$ cat config.mk
export PLATFORM = ihp-sg13g2
export DESIGN_NAME = vga_timing_gen
export DESIGN_NICKNAME = d
export VERILOG_FILES = /design/src/rtl/vga_timing_pkg.sv /design/src/rtl/vga_axis_ctr.sv /design/src/rtl/vga_timing_gen.sv
export SDC_FILE = /design/constraint.sdc
export NUM_CORES = 1
export LEC_CHECK = 0
export BUFFER_PORTS_ARGS = -buffer_cell sg13g2_buf_2
export CAP_MARGIN = 10
export CORE_MARGIN = 25
export CORE_UTILIZATION = 54
export DETAILED_ROUTE_END_ITERATION = 8
export PLACE_DENSITY = 0.8
export SLEW_MARGIN = 20
export SYNTH_ARGS = -nofsm -noshare
export SYNTH_HDL_FRONTEND = slang
export SYNTH_SLANG_ARGS = --single-unit
$ cat constraint.sdc
create_clock -name clk25M -period 1.4 [get_ports clk25M]
set_input_delay 0 -clock clk25M [delete_from_list [all_inputs] [get_ports clk25M]]
set_output_delay 0 -clock clk25M [all_outputs]
set_load 0.005 [all_outputs]
$ cat src/rtl/vga_timing_pkg.sv
// Shared timing constants, axis segment type and helpers for the VGA timing generator.
package vga_timing_pkg;

    // Position of a count inside one axis period, in scan order.
    typedef enum logic [1:0] {
        SEG_ACTIVE = 2'd0,
        SEG_FP     = 2'd1,
        SEG_SYNC   = 2'd2,
        SEG_BP     = 2'd3
    } seg_e;

    // 640x480 @ 60 Hz, 25 MHz pixel clock (800 x 525 totals).
    localparam int unsigned VGA640_PIX_CLK_HZ = 25_000_000;
    localparam int unsigned VGA640_H_ACTIVE   = 640;
    localparam int unsigned VGA640_H_FP       = 16;
    localparam int unsigned VGA640_H_SYNC     = 96;
    localparam int unsigned VGA640_H_BP       = 48;
    localparam int unsigned VGA640_V_ACTIVE   = 480;
    localparam int unsigned VGA640_V_FP       = 10;
    localparam int unsigned VGA640_V_SYNC     = 2;
    localparam int unsigned VGA640_V_BP       = 33;

    // 800x600 @ 72 Hz, 50 MHz pixel clock (1040 x 666 totals), positive syncs.
    localparam int unsigned VGA800_PIX_CLK_HZ = 50_000_000;
    localparam int unsigned VGA800_H_ACTIVE   = 800;
    localparam int unsigned VGA800_H_FP       = 56;
    localparam int unsigned VGA800_H_SYNC     = 120;
    localparam int unsigned VGA800_H_BP       = 64;
    localparam int unsigned VGA800_V_ACTIVE   = 600;
    localparam int unsigned VGA800_V_FP       = 37;
    localparam int unsigned VGA800_V_SYNC     = 6;
    localparam int unsigned VGA800_V_BP       = 23;

    // Length of one full axis period.
    function automatic int unsigned axis_total(
        input int unsigned active,
        input int unsigned fp,
        input int unsigned sync,
        input int unsigned bp
    );
        return active + fp + sync + bp;
    endfunction

    // Smallest counter width able to hold total-1.
    function automatic int unsigned axis_width(input int unsigned total);
        int unsigned w;
        w = 1;
        while ((longint'(1) << w) < longint'(total)) w++;
        return w;
    endfunction

endpackage

$ cat src/rtl/vga_axis_ctr.sv
// One scan axis: a wrapping counter with registered sync output and
// look-ahead active/wrap decode so the parent can register its flags in step.
module vga_axis_ctr
    import vga_timing_pkg::*;
#(
    parameter int unsigned ACTIVE = 640,
    parameter int unsigned FP     = 16,
    parameter int unsigned SYNC   = 96,
    parameter int unsigned BP     = 48,
    parameter bit          POL    = 1'b0,
    parameter int unsigned CW     = 10
) (
    input  logic          clk,
    input  logic          reset,
    input  logic          i_en,
    output logic [CW-1:0] o_count,
    output logic          o_sync,
    output logic          o_active_nxt,
    output logic          o_wrap
);

    localparam int unsigned TOTAL = axis_total(ACTIVE, FP, SYNC, BP);

    // All boundaries are held one bit wider than the counter so no sum wraps.
    localparam logic [CW:0] LAST     = (CW+1)'(TOTAL - 1);
    localparam logic [CW:0] ONE      = (CW+1)'(1);
    localparam logic [CW:0] FP_START = (CW+1)'(ACTIVE);
    localparam logic [CW:0] SY_START = (CW+1)'(ACTIVE + FP);
    localparam logic [CW:0] BP_START = (CW+1)'(ACTIVE + FP + SYNC);

    // Reject timings that cannot be represented or have empty porch/sync segments.
    if (FP < 1 || SYNC < 1 || BP < 1) begin : g_bad_segment
        $error("vga_axis_ctr: porch and sync widths must each be at least 1");
    end
    if (longint'(TOTAL) - 1 > (longint'(1) << CW) - 1) begin : g_bad_width
        $error("vga_axis_ctr: TOTAL-1 does not fit in CW bits");
    end

    logic [CW-1:0] r_count;
    logic          r_sync;
    logic [CW:0]   w_count_ext;
    logic [CW:0]   w_next_ext;
    logic          w_wrap;
    seg_e          w_seg;

    // Next count and the segment that next count falls in.
    always_comb begin
        // NOTE: every signal written here is given a value before any branch, so no latch is inferred.
        w_count_ext = {1'b0, r_count};
        w_wrap      = i_en && (w_count_ext == LAST);
        w_next_ext  = w_count_ext;
        w_seg       = SEG_BP;
        if (w_wrap) begin
            w_next_ext = '0;
        end else if (i_en) begin
            w_next_ext = w_count_ext + ONE;
        end
        if (w_next_ext < FP_START) begin
            w_seg = SEG_ACTIVE;
        end else if (w_next_ext < SY_START) begin
            w_seg = SEG_FP;
        end else if (w_next_ext < BP_START) begin
            w_seg = SEG_SYNC;
        end
    end

    // Count register and sync level, both loaded from the next-count decode.
    always_ff @(posedge clk) begin
        // NOTE: state registers use non-blocking assignments; reset is synchronous and wins over the enable.
        if (reset) begin
            r_count <= LAST[CW-1:0];
            r_sync  <= ~POL;
        end else begin
            r_count <= w_next_ext[CW-1:0];
            r_sync  <= (w_seg == SEG_SYNC) ? POL : ~POL;
        end
    end

    assign o_count      = r_count;
    assign o_sync       = r_sync;
    assign o_active_nxt = (w_seg == SEG_ACTIVE);
    assign o_wrap       = w_wrap;

endmodule

$ cat src/rtl/vga_timing_gen.sv
// VGA raster timing: horizontal and vertical axis counters chained by the
// horizontal wrap, with all outputs registered so they describe the same pixel.
module vga_timing_gen
    import vga_timing_pkg::*;
#(
    parameter int unsigned H_ACTIVE = VGA640_H_ACTIVE,
    parameter int unsigned H_FP     = VGA640_H_FP,
    parameter int unsigned H_SYNC   = VGA640_H_SYNC,
    parameter int unsigned H_BP     = VGA640_H_BP,
    parameter int unsigned V_ACTIVE = VGA640_V_ACTIVE,
    parameter int unsigned V_FP     = VGA640_V_FP,
    parameter int unsigned V_SYNC   = VGA640_V_SYNC,
    parameter int unsigned V_BP     = VGA640_V_BP,
    parameter bit          HS_POL   = 1'b0,
    parameter bit          VS_POL   = 1'b0,
    parameter int unsigned CW       = 10
) (
    input  logic          clk25M,
    input  logic          reset,
    input  logic          pix_en,
    output logic [CW-1:0] hcount,
    output logic [CW-1:0] vcount,
    output logic          HS,
    output logic          VS,
    output logic          vga_on,
    output logic          line_start,
    output logic          frame_start
);

    logic w_h_wrap;
    logic w_v_wrap;
    logic w_h_active_nxt;
    logic w_v_active_nxt;
    logic r_vga_on;
    logic r_line_start;
    logic r_frame_start;

    // Horizontal axis advances on every enabled pixel.
    vga_axis_ctr #(
        .ACTIVE (H_ACTIVE),
        .FP     (H_FP),
        .SYNC   (H_SYNC),
        .BP     (H_BP),
        .POL    (HS_POL),
        .CW     (CW)
    ) u_h_ctr (
        .clk          (clk25M),
        .reset        (reset),
        .i_en         (pix_en),
        .o_count      (hcount),
        .o_sync       (HS),
        .o_active_nxt (w_h_active_nxt),
        .o_wrap       (w_h_wrap)
    );

    // Vertical axis advances only when the line wraps.
    vga_axis_ctr #(
        .ACTIVE (V_ACTIVE),
        .FP     (V_FP),
        .SYNC   (V_SYNC),
        .BP     (V_BP),
        .POL    (VS_POL),
        .CW     (CW)
    ) u_v_ctr (
        .clk          (clk25M),
        .reset        (reset),
        .i_en         (w_h_wrap),
        .o_count      (vcount),
        .o_sync       (VS),
        .o_active_nxt (w_v_active_nxt),
        .o_wrap       (w_v_wrap)
    );

    // Visible-area flag and start strobes, registered alongside the counters.
    always_ff @(posedge clk25M) begin
        if (reset) begin
            r_vga_on      <= 1'b0;
            r_line_start  <= 1'b0;
            r_frame_start <= 1'b0;
        end else begin
            r_vga_on      <= w_h_active_nxt & w_v_active_nxt;
            r_line_start  <= w_h_wrap;
            r_frame_start <= w_v_wrap;
        end
    end

    assign vga_on      = r_vga_on;
    assign line_start  = r_line_start;
    assign frame_start = r_frame_start;

endmodule

# ---- Word-level counts from Yosys, hierarchy flattened
# Index checks and enable logic that the tools add are counted.
dict set report totals {
  output_inout_bits 25
  in_bits 3
  register_bits 25
}
dict set report op_classes {
  add_sub_neg 2
  magnitude_cmp 6
  reduce_logical 4
  bitwise 1
  eq_ne 4
  n_mux 12
}
# op count
set op_table {}
lappend op_table {{11-bit two-way mux} 4}
lappend op_table {{11-bit by 10-bit < comparator with 1-bit output (second input constant)} 3}
lappend op_table {{11-bit by 9-bit < comparator with 1-bit output (second input constant)} 3}
lappend op_table {{10-bit by 1-bit adder with 11-bit output (second input constant)} 2}
lappend op_table {{10-bit equality test (second input constant)} 2}
lappend op_table {{2-bit two-way mux} 4}
lappend op_table {{2-bit equality test (second input constant)} 2}
lappend op_table {{2-bit logical NOT} 2}
lappend op_table {{1-bit two-way mux} 4}
lappend op_table {{1-bit logical AND} 2}
lappend op_table {{1-bit bitwise AND} 1}

# ---- Longest topological paths before layout
# Gate-level depths: netlist (run 1).
dict set report depth {
  depth_word 10
  mapped_depth 7
}

# ---- Modules after synthesis
# Synthesis (run 1) repeated with hierarchy kept, for this count alone.
dict set report unflattened {
  hier_cells 145
  area_unflattened_um2 2420.3
}
# module seq_area_each_um2 area_per_inst_um2 cells_per_inst n_inst
set modules_own_cells {}
lappend modules_own_cells {{vga_axis_ctr at u_h_ctr} 538.9 1152.1 75 1}
lappend modules_own_cells {{vga_axis_ctr at u_v_ctr} 538.9 1074.0 62 1}
lappend modules_own_cells {vga_timing_gen 147.0 194.1 8 1}

# ---- Least setup slack after synthesis (run 1)
# No wires, ideal clock.
dict set report synth_path {
  kind {reg2reg}
  from {reg u_h_ctr.r_count[1] (netlist: u_h_ctr.o_count[1])}
  to {reg u_v_ctr.r_count[0] (netlist: u_v_ctr.o_count[0])}
  t_arrival_ns 1.023
  setup_ns 0.117
  n_path_buf 2
  path_slack_ns 0.260
  synth_period_minus_slack_ns 1.140
  stages_incl_launch_ff 8
  required_ns 1.283
  path_cell_list {dfrbpq_1 -> nand4_1 -> buf_4 -> or4_2 -> buf_4 -> nand2b_1 -> o21ai_1 -> and2_1}
}
dict set report synth_via {
  elab_chain_cells 4
  elab_cells_between_ends 5
  classes_between {eq/ne (1); mux (2); reduce/logical (2)}
}
# item line
set synth_lines {}
lappend synth_lines {{start: declaration} vga_axis_ctr.sv:39} ;# logic [CW-1:0] r_count;
lappend synth_lines {{start signal: assignment} vga_axis_ctr.sv:71} ;# r_count <= LAST[CW-1:0];
lappend synth_lines {{start signal: assignment} vga_axis_ctr.sv:74} ;# r_count <= w_next_ext[CW-1:0];
lappend synth_lines {{10-bit equality test (*)} vga_axis_ctr.sv:50} ;# w_wrap = i_en && (w_count_ext == LAST);
lappend synth_lines {{1-bit logical AND (*)} vga_axis_ctr.sv:50}
lappend synth_lines {{11-bit two-way mux or 1-bit logical AND (tied branches)} {vga_axis_ctr.sv:55, vga_axis_ctr.sv:50}}
lappend synth_lines {{11-bit two-way mux (*)} vga_axis_ctr.sv:53} ;# if (w_wrap) begin
lappend synth_lines {{end signal: assignment} vga_axis_ctr.sv:71}
lappend synth_lines {{end signal: assignment} vga_axis_ctr.sv:74}
lappend synth_lines {{end: declaration} vga_axis_ctr.sv:39}
# Every way passes the cells marked *; elsewhere a longest branch is shown, timed or not.
# A chain may end at the register's enable or synchronous reset.

# ---- Worst setup path after layout (run 1)
dict set report layout_path {
  from {reg u_h_ctr.r_count[7] (netlist: u_h_ctr.o_count[7])}
  to {reg u_v_ctr.r_count[4] (netlist: u_v_ctr.o_count[4])}
}
# The elaborated chain is that of the path after synthesis.

==> impl_metrics.csv, run 1 <==
group,metric,value,unit
hold_path,hold_path_end,"u_v_ctr.o_count[1]",
sta,finalCritPeriodShare,88.3,%
sta,finalSetupViolCount,0,
yosys,synth_xor_area_share,6.30,%
sta,slew_headroom,88.6,%
global_route,grt_pass1_wl,6220,um
placed_design,post-place-cells,184,
die,n_tap_cell,0,
yosys,synth_cells,133,
yosys,synth-compound-area-share,7.24,%
route,via_per_inst,5.33,
run,max_cap_violations,0,
route,first_iter_violations,94,
sta,fmax,809,MHz
run_status,status,"completed",
yosys,synthMuxAreaShare,0.787,%
setup_path,cp_common_cell,"buf_1",
route,routed-via-count,1045,
die,die_h,115,um
yosys,yosys_register_bits,25,
clock_network,cts_sinks,25,
placed_design,hpwl,3190,um
finish,layout_commonest_cell,"buf_2",
setup_path,crit_path_start_kind,"flip-flop",
yosys,ys_seq_area_share,53.1,%
sta,rsz0062_at_grt,"false",
clock_network,htree_levels,2,
setup_path,crit_chain,"nand3b_1, buf_1, nor4_2, buf_2, buf_1, nand2_1, xor2_1, nor2_1",
route,wl,4060,um
route,avgRoutedWirePerCell,20.7,um
placed_design,dpl_cell_area,0.00270,sq mm
setup_path,worstPathRequired,1.47,ns
die,die_area,0.0133,sq mm
yosys,syn_area,0.00230,sq mm
global_route,grt_remaining_overflow,0,
die,die_w,115,um
setup_path,reg2reg_depth,8,
yosys,synth_flop_cell,"dfrbpq_1",
finish,num_antenna_cells,0,
sta,hold_viol,0,
setup_path,critPathBufInv,3,
finish,final_cell_mix,"buf_2, tiehi, dfrbpq_1, nand2_1, nor2_1",
sta,worst_clock_skew,0.0122,ns
finish,stdcell_count,196,
yosys,syn_area_per_cell,17.3,sq um
pwr,power.leakage,78.2,nW
setup_path,rr_startpoint,"u_h_ctr.o_count[7]",
clock_network,clockBufferDepth,2,
yosys,yosys_warnings,1,
setup_path,critPathTopFamily,"simple AND/OR/NAND/NOR gates",
setup_path,cpPeakStageDelay,0.24,ns
hold_path,hold-path-cell-count,4,
clock_network,cts.clk_slew.worst_paths,0.08,ns
die,io_pins,28,
sta,worst_pin_slew,0.285,ns
global_route,grtUsageTotal,4.03,%
clock_network,cts_tree,"built",
die,start_util,58.8,%
finish,drive_above_1_share,20.4,%
sta,timing.final.crit_period,1.24,ns
setup_path,critPathSlowestCell,"dfrbpq_1",
setup_path,crit_path_end_kind,"flip-flop",
yosys,synth_cell_types,28,
setup_path,crit_cells,8,
hold_path,hp-start,"reset",
pwr,ir_drop,3380,uV
finish,final_net_count,198,
setup_path,r2r_end,"u_v_ctr.o_count[4]",
yosys,synth_comb_area_leader,"simple AND/OR/NAND/NOR gates",
finish,finalInstanceArea,0.00280,sq mm
die,core,0.00392,sq mm
finish,syn_to_final_growth,21.4,%
clock_network,numCtsBuffers,5,
clock_network,worstSkewPairLatency,0.20,ns
yosys,yosys.area_share.simple,29.4,%
placed_design,portBuffers,27,
setup_path,r2r_slack,0.16,ns
global_route,antenna_found_initial,0,
pwr,power_density,515,mW/mm^2
route,drtAntennaViolNets,0,
setup_path,crit_fanout,6,
sta,drv_fanout,0,
clock_network,cts_root_buf,"buf_2",
sta,finalMaxSlewViolations,0,
setup_path,worstPathArrival,1.31,ns
route,drc_errors,0,
hold_path,hp-class,"input port to flip-flop",
die,fp-row-count,16,
global_route,grt_pass1_vias,993,
route,firstDrtPassIters,4,
placed_design,place.gp.congestion,0.486,
setup_path,crit_type,"flip-flop to flip-flop",
sta,timing.setup.tns,0,ns
global_route,grt_max_degree,9,
[sequential cells by signal, indices dropped and copies added (netlist names)]
register and count:
u_h_ctr.o_count 10, u_v_ctr.o_count 10, frame_start 1, line_start 1, u_h_ctr.o_sync 1, u_v_ctr.o_sync 1, vga_on 1
[power by group]
group | switching (mW) | internal, mW | total (mW)
registers | 0.0373 | 0.987 | 1.02
logic | 0.107 | 0.0921 | 0.199
clock network | 0.139 | 0.0781 | 0.217
total | 0.283 | 1.16 | 1.44
[tightest hold or removal path: stages]
cell and delay (ns):
buf_2 0.06, inv_1 0.05, nand3b_1 0.05, o21ai_1 0.08
[per-layer routing]
layer | wire length, um | track usage (%)
Metal4 | 90 | 0
Metal5 | 0 | 0
Metal2 | 2260 | 10.1
Metal3 | 1710 | 6.42
[synthesized netlist by cell type, types with 2 or more instances]
| cell type | instances | area (sq um) |
|---|---|---|
| a21o_1 | 2 | 25.4 |
| a21oi_1 | 3 | 27.2 |
| and2_1 | 4 | 36.3 |
| buf_4 | 2 | 29.0 |
| dfrbpq_1 | 25 | 1220 |
| inv_1 | 2 | 10.9 |
| nand2_1 | 14 | 102 |
| nand2b_1 | 2 | 18.1 |
| nand3_1 | 9 | 81.6 |
| nand3b_1 | 4 | 50.8 |
| nand4_1 | 5 | 54.4 |
| nor2_1 | 13 | 94.3 |
| nor2b_1 | 4 | 36.3 |
| nor3_1 | 4 | 36.3 |
| nor4_1 | 4 | 43.5 |
| o21ai_1 | 11 | 99.8 |
| or2_1 | 5 | 45.4 |
| or4_2 | 2 | 32.7 |
| xnor2_1 | 4 | 58.1 |
| xor2_1 | 6 | 87.1 |
[timing repair]
item / 4_1_cts / 5_1_grt
gates resized for setup: 0 / 3
hold buffers: 0 / 0
hold endpoints to repair: 0 / 0
endpoints found under the setup margin: 0 / 8
setup buffers: 0 / 4
[area by class of cell]
type,count,area (sq um)
Clock inverter,3,16.3
Clock buffer,5,45.4
Tie cell,25,181
Fill cell,216,1120
Sequential cell,25,1230
Multi-Input combinational cell,101,1010
Inverter,2,10.9
Timing Repair Buffer,35,307
[stage by stage]
stage | utilization (%) | power, mW | hold slack, ns | worst slack (ns)
detailed placement | 68.9 | 1.23 | 0.224 | 0.0849
CTS | 70.5 | 1.44 | 0.0765 | 0.0419
finish | 71.4 | 1.44 | 0.0878 | 0.163
global placement | 68.9 | 1.23 | 0.224 | 0.144
floorplan | - | 1.17 | 0.0607 | 0.260
global route | 71.4 | 1.50 | 0.0845 | 0.00569
[worst max-delay path by stage]
stage                                  start                  to  slack (ns)
final                     u_h_ctr.o_count[7]  u_v_ctr.o_count[4]        0.16
after global routing      u_h_ctr.o_count[0]              vga_on       0.006
after CTS                 u_h_ctr.o_count[1]  u_v_ctr.o_count[8]        0.04
after detailed placement  u_h_ctr.o_count[1]  u_v_ctr.o_count[8]        0.08
after global placement    u_h_ctr.o_count[1]  u_v_ctr.o_count[8]        0.14
after floorplan           u_h_ctr.o_count[1]  u_v_ctr.o_count[0]        0.26
[kinds of logic (layout without fill, tap and decap cells)]
group / after synthesis / in the layout
flip-flops: 25 / 25
other: 1 / 25
AND/OR/NAND/NOR: 73 / 73
multiplexers: 1 / 1
XOR/XNOR: 10 / 10
buffers and inverters: 6 / 45
AO/OA/AOI/OAI: 17 / 17
Note: power is estimated with default switching activity, not from simulation.
==> run 2: changes to the inputs <==
--- a/config.mk
+++ b/config.mk
@@ -5,12 +5,14 @@
 export SDC_FILE = /design/constraint.sdc
 export NUM_CORES = 1
 export LEC_CHECK = 0
+export ABC_AREA = 1
 export BUFFER_PORTS_ARGS = -buffer_cell sg13g2_buf_2
 export CAP_MARGIN = 10
 export CORE_MARGIN = 25
 export CORE_UTILIZATION = 54
 export DETAILED_ROUTE_END_ITERATION = 8
 export PLACE_DENSITY = 0.8
+export SKIP_LAST_GASP = 1
 export SLEW_MARGIN = 20
 export SYNTH_ARGS = -nofsm -noshare
 export SYNTH_HDL_FRONTEND = slang
==> run 2 against run 1 <==
Compared with the run above:
- the flow now finishes with violations (setup timing)
- setup slack got worse by 0.20 ns
- core utilization rose by 3.3 points
- area after synthesis fell by 2.4%
- sequential cell count did not move
- clock skew fell by 0.0036 ns
- via count rose by 8.2%
- largest power group unchanged
- final cell count rose by 15%
- clock power rose by 3%
- first-iteration DRC count fell by 31%
==> impl_metrics.csv, run 2 <==
group,metric,value,unit
clock_network,cts.clk_slew.worst_paths,0.07,ns
clock_network,htree_levels,2,
route,wl_metal2,2380,um
sta,hold_viol,0,
route,drtAntennaViolNets,0,
pwr,power_density,504,mW/mm^2
pwr,ir_drop,4960,uV
yosys,synthTopCellsByArea,"dfrbpq_1, nor2_1, nand2_1",
die,die_area,0.0131,sq mm
finish,drive_above_1_share,19.5,%
yosys,synthMuxAreaShare,0,%
yosys,syn_area_per_cell,15.0,sq um
setup_path,reg2reg_depth,10,
global_route,grtUsageTotal,4.78,%
route,via_per_inst,5.00,
hold_path,hp-start,"pix_en",
sta,drv_fanout,0,
sta,finalMaxSlewViolations,0,
die,die_h,115,um
clock_network,cts_sinks,25,
sta,timing.final.crit_period,1.44,ns
yosys,synth-compound-area-share,5.25,%
setup_path,crit_path_end_kind,"flip-flop",
die,fp-row-count,16,
sta,fmax,696,MHz
yosys,synth.most_common_cell,"dfrbpq_1",
die,n_tap_cell,0,
yosys,syn_area,0.00225,sq mm
route,wl,4290,um
setup_path,worstPathRequired,1.49,ns
route,routed-via-count,1131,
placed_design,portBuffers,27,
placed_design,hpwl,3510,um
global_route,grt_pass1_vias,1104,
hold_path,hold-path-cell-count,3,
clock_network,worstSkewPairLatency,0.20,ns
sta,finalCritPeriodShare,103,%
placed_design,pre_cts_ws,0.0181,ns
route,first_iter_violations,65,
pwr,power.leakage,73.9,nW
hold_path,hold_path_end,"u_h_ctr.o_count[0]",
global_route,grt_remaining_overflow,0,
die,start_util,58.2,%
die,die_w,115,um
route,dr_wl_metal3,1800,um
clock_network,cts_tree,"built",
yosys,synth_xor_area_share,2.58,%
yosys,synth_cell_types,20,
route,drc_errors,0,
yosys,yosys_warnings,1,
yosys,synth_flop_cell,"dfrbpq_1",
yosys,synth_cells,150,
finish,final_net_count,228,
die,io_pins,28,
yosys,synth_top_cells_by_count,"dfrbpq_1, nor2_1, inv_1, nand2_1",
setup_path,worstPathArrival,1.53,ns
finish,num_antenna_cells,0,
global_route,grt_pass1_wl,6780,um
finish,final_cell_mix,"buf_2, tiehi, inv_1, dfrbpq_1, nor2_1",
finish,syn_to_final_growth,28.2,%
setup_path,crit_type,"flip-flop to flip-flop",
yosys,synth_top_area_cell,"dfrbpq_1",
clock_network,clockBufferDepth,2,
sta,fin_ws,-0.0363,ns
setup_path,crit_path_start_kind,"flip-flop",
yosys,synth_top_area_share,54.5,%
run,max_cap_violations,0,
placed_design,place.gp.congestion,0.482,
sta,finalSetupViolCount,1,
sta,slew_headroom,92.0,%
finish,layout_commonest_cell,"buf_2",
clock_network,cts_root_buf,"buf_2",
setup_path,r2r_end,"u_v_ctr.o_sync",
setup_path,rr_startpoint,"u_h_ctr.o_count[2]",
sta,worst_clock_skew,0.00863,ns
run_status,status,"finished, violations left",
pwr,total_power,1.45,mW
route,firstDrtPassIters,4,
global_route,antenna_found_initial,0,
setup_path,crit_fanout,3,
yosys,yosys_register_bits,25,
sta,rsz0062_at_grt,"true",
yosys,ys_seq_area_share,54.5,%
die,core,0.00386,sq mm
route,wl_metal4,106,um
hold_path,hp-class,"input port to flip-flop",
run_status,violations,"setup timing",
global_route,grt_max_degree,9,
setup_path,r2r_slack,-0.04,ns
yosys,yosys.area_share.simple,31.3,%
route,avgRoutedWirePerCell,19.0,um
yosys,synth_comb_area_leader,"simple AND/OR/NAND/NOR gates",
clock_network,numCtsBuffers,5,
sta,worst_pin_slew,0.201,ns
==> run 2: cell count changes after synthesis, moves of 3 or more <==
cell      change
xor2_1        -6
nand3b_1      -4
or2_1         -5
nor3_1        +3
nor2_1        +9
nand2_1       +7
nor4_1        -3
inv_1        +19
nor2b_1       +4
==> run 2: stage by stage <==
stage               utilization (%)  hold WS (ns)  cell area (sq um)  std cells  TNS (ns)
floorplan                         -         0.148               2420        174         0
global placement               70.6         0.141               2730        209         0
detailed placement             70.6         0.145               2730        209         0
CTS                            72.7        0.0201               2810        218         0
global route                   74.7       0.00393               2880        226    -0.635
finish                         74.7        0.0252               2880        226   -0.0363
==> run 2: power by group <==
part,total [mW],switching (mW),internal (mW)
registers,1.01,0.0237,0.985
logic,0.220,0.125,0.0952
clock network,0.224,0.146,0.0783
==> run 2: how the worst max path moves through the flow <==
stage	start	endpoint	slack (ns)	cells after the start
after detailed placement	u_h_ctr.o_count[3]	vga_on	0.02	11
after CTS	u_h_ctr.o_count[3]	u_v_ctr.o_sync	0.02	9
after floorplan	u_h_ctr.o_count[1]	u_v_ctr.o_sync	0.14	9
final	u_h_ctr.o_count[2]	u_v_ctr.o_sync	-0.04	10
after global placement	u_h_ctr.o_count[3]	vga_on	0.07	10
after global routing	u_h_ctr.o_count[2]	u_v_ctr.o_sync	-0.14	10
==> run 2: cell type report <==
class	instances	area, sq um
clock buffer	5	45.4
timing repair buffer	46	392
clock inverter	3	16.3
sequential	25	1230
tie	25	181
fill	186	978
inverter	22	122
multi-input combinational	100	898
==> run 2: worst max-delay path, cell delays in order (launching register included) <==
cell and delay, ns:
dfrbpq_1 0.20, nand3_1 0.16, nor2_2 0.11, nand4_1 0.22, buf_1 0.12, nor2_1 0.07, xnor2_1 0.10, nor3_1 0.11
nand2_1 0.09, nor2_1 0.08, nand2b_1 0.06
==> run 2: timing repair <==
action                                 in CTS  in global routing
hold buffers                                1                  0
endpoints found under the hold margin       3                  0
setup buffers                               0                  8
setup endpoints to repair                   1                  6
pin swaps                                   0                  7
gates resized for setup                     1                  5
==> run 2: cell families after synthesis <==
| logic type | count (synthesis) |
|---|---|
| simple gates | 83 |
| flops | 25 |
| compound gates | 13 |
| buf+inv | 24 |
| other cells | 1 |
| xor+xnor | 4 |
==> run 2: routing by layer <==
layer / global-route usage [%] / share of wire, % / vias to the layer above
Metal1: - / - / 620
Metal2: 12.8 / 55 / 486
Metal3: 7.03 / 42 / 25
Metal4: 0 / 2.5 / 0
Metal5: 0 / 0 / -
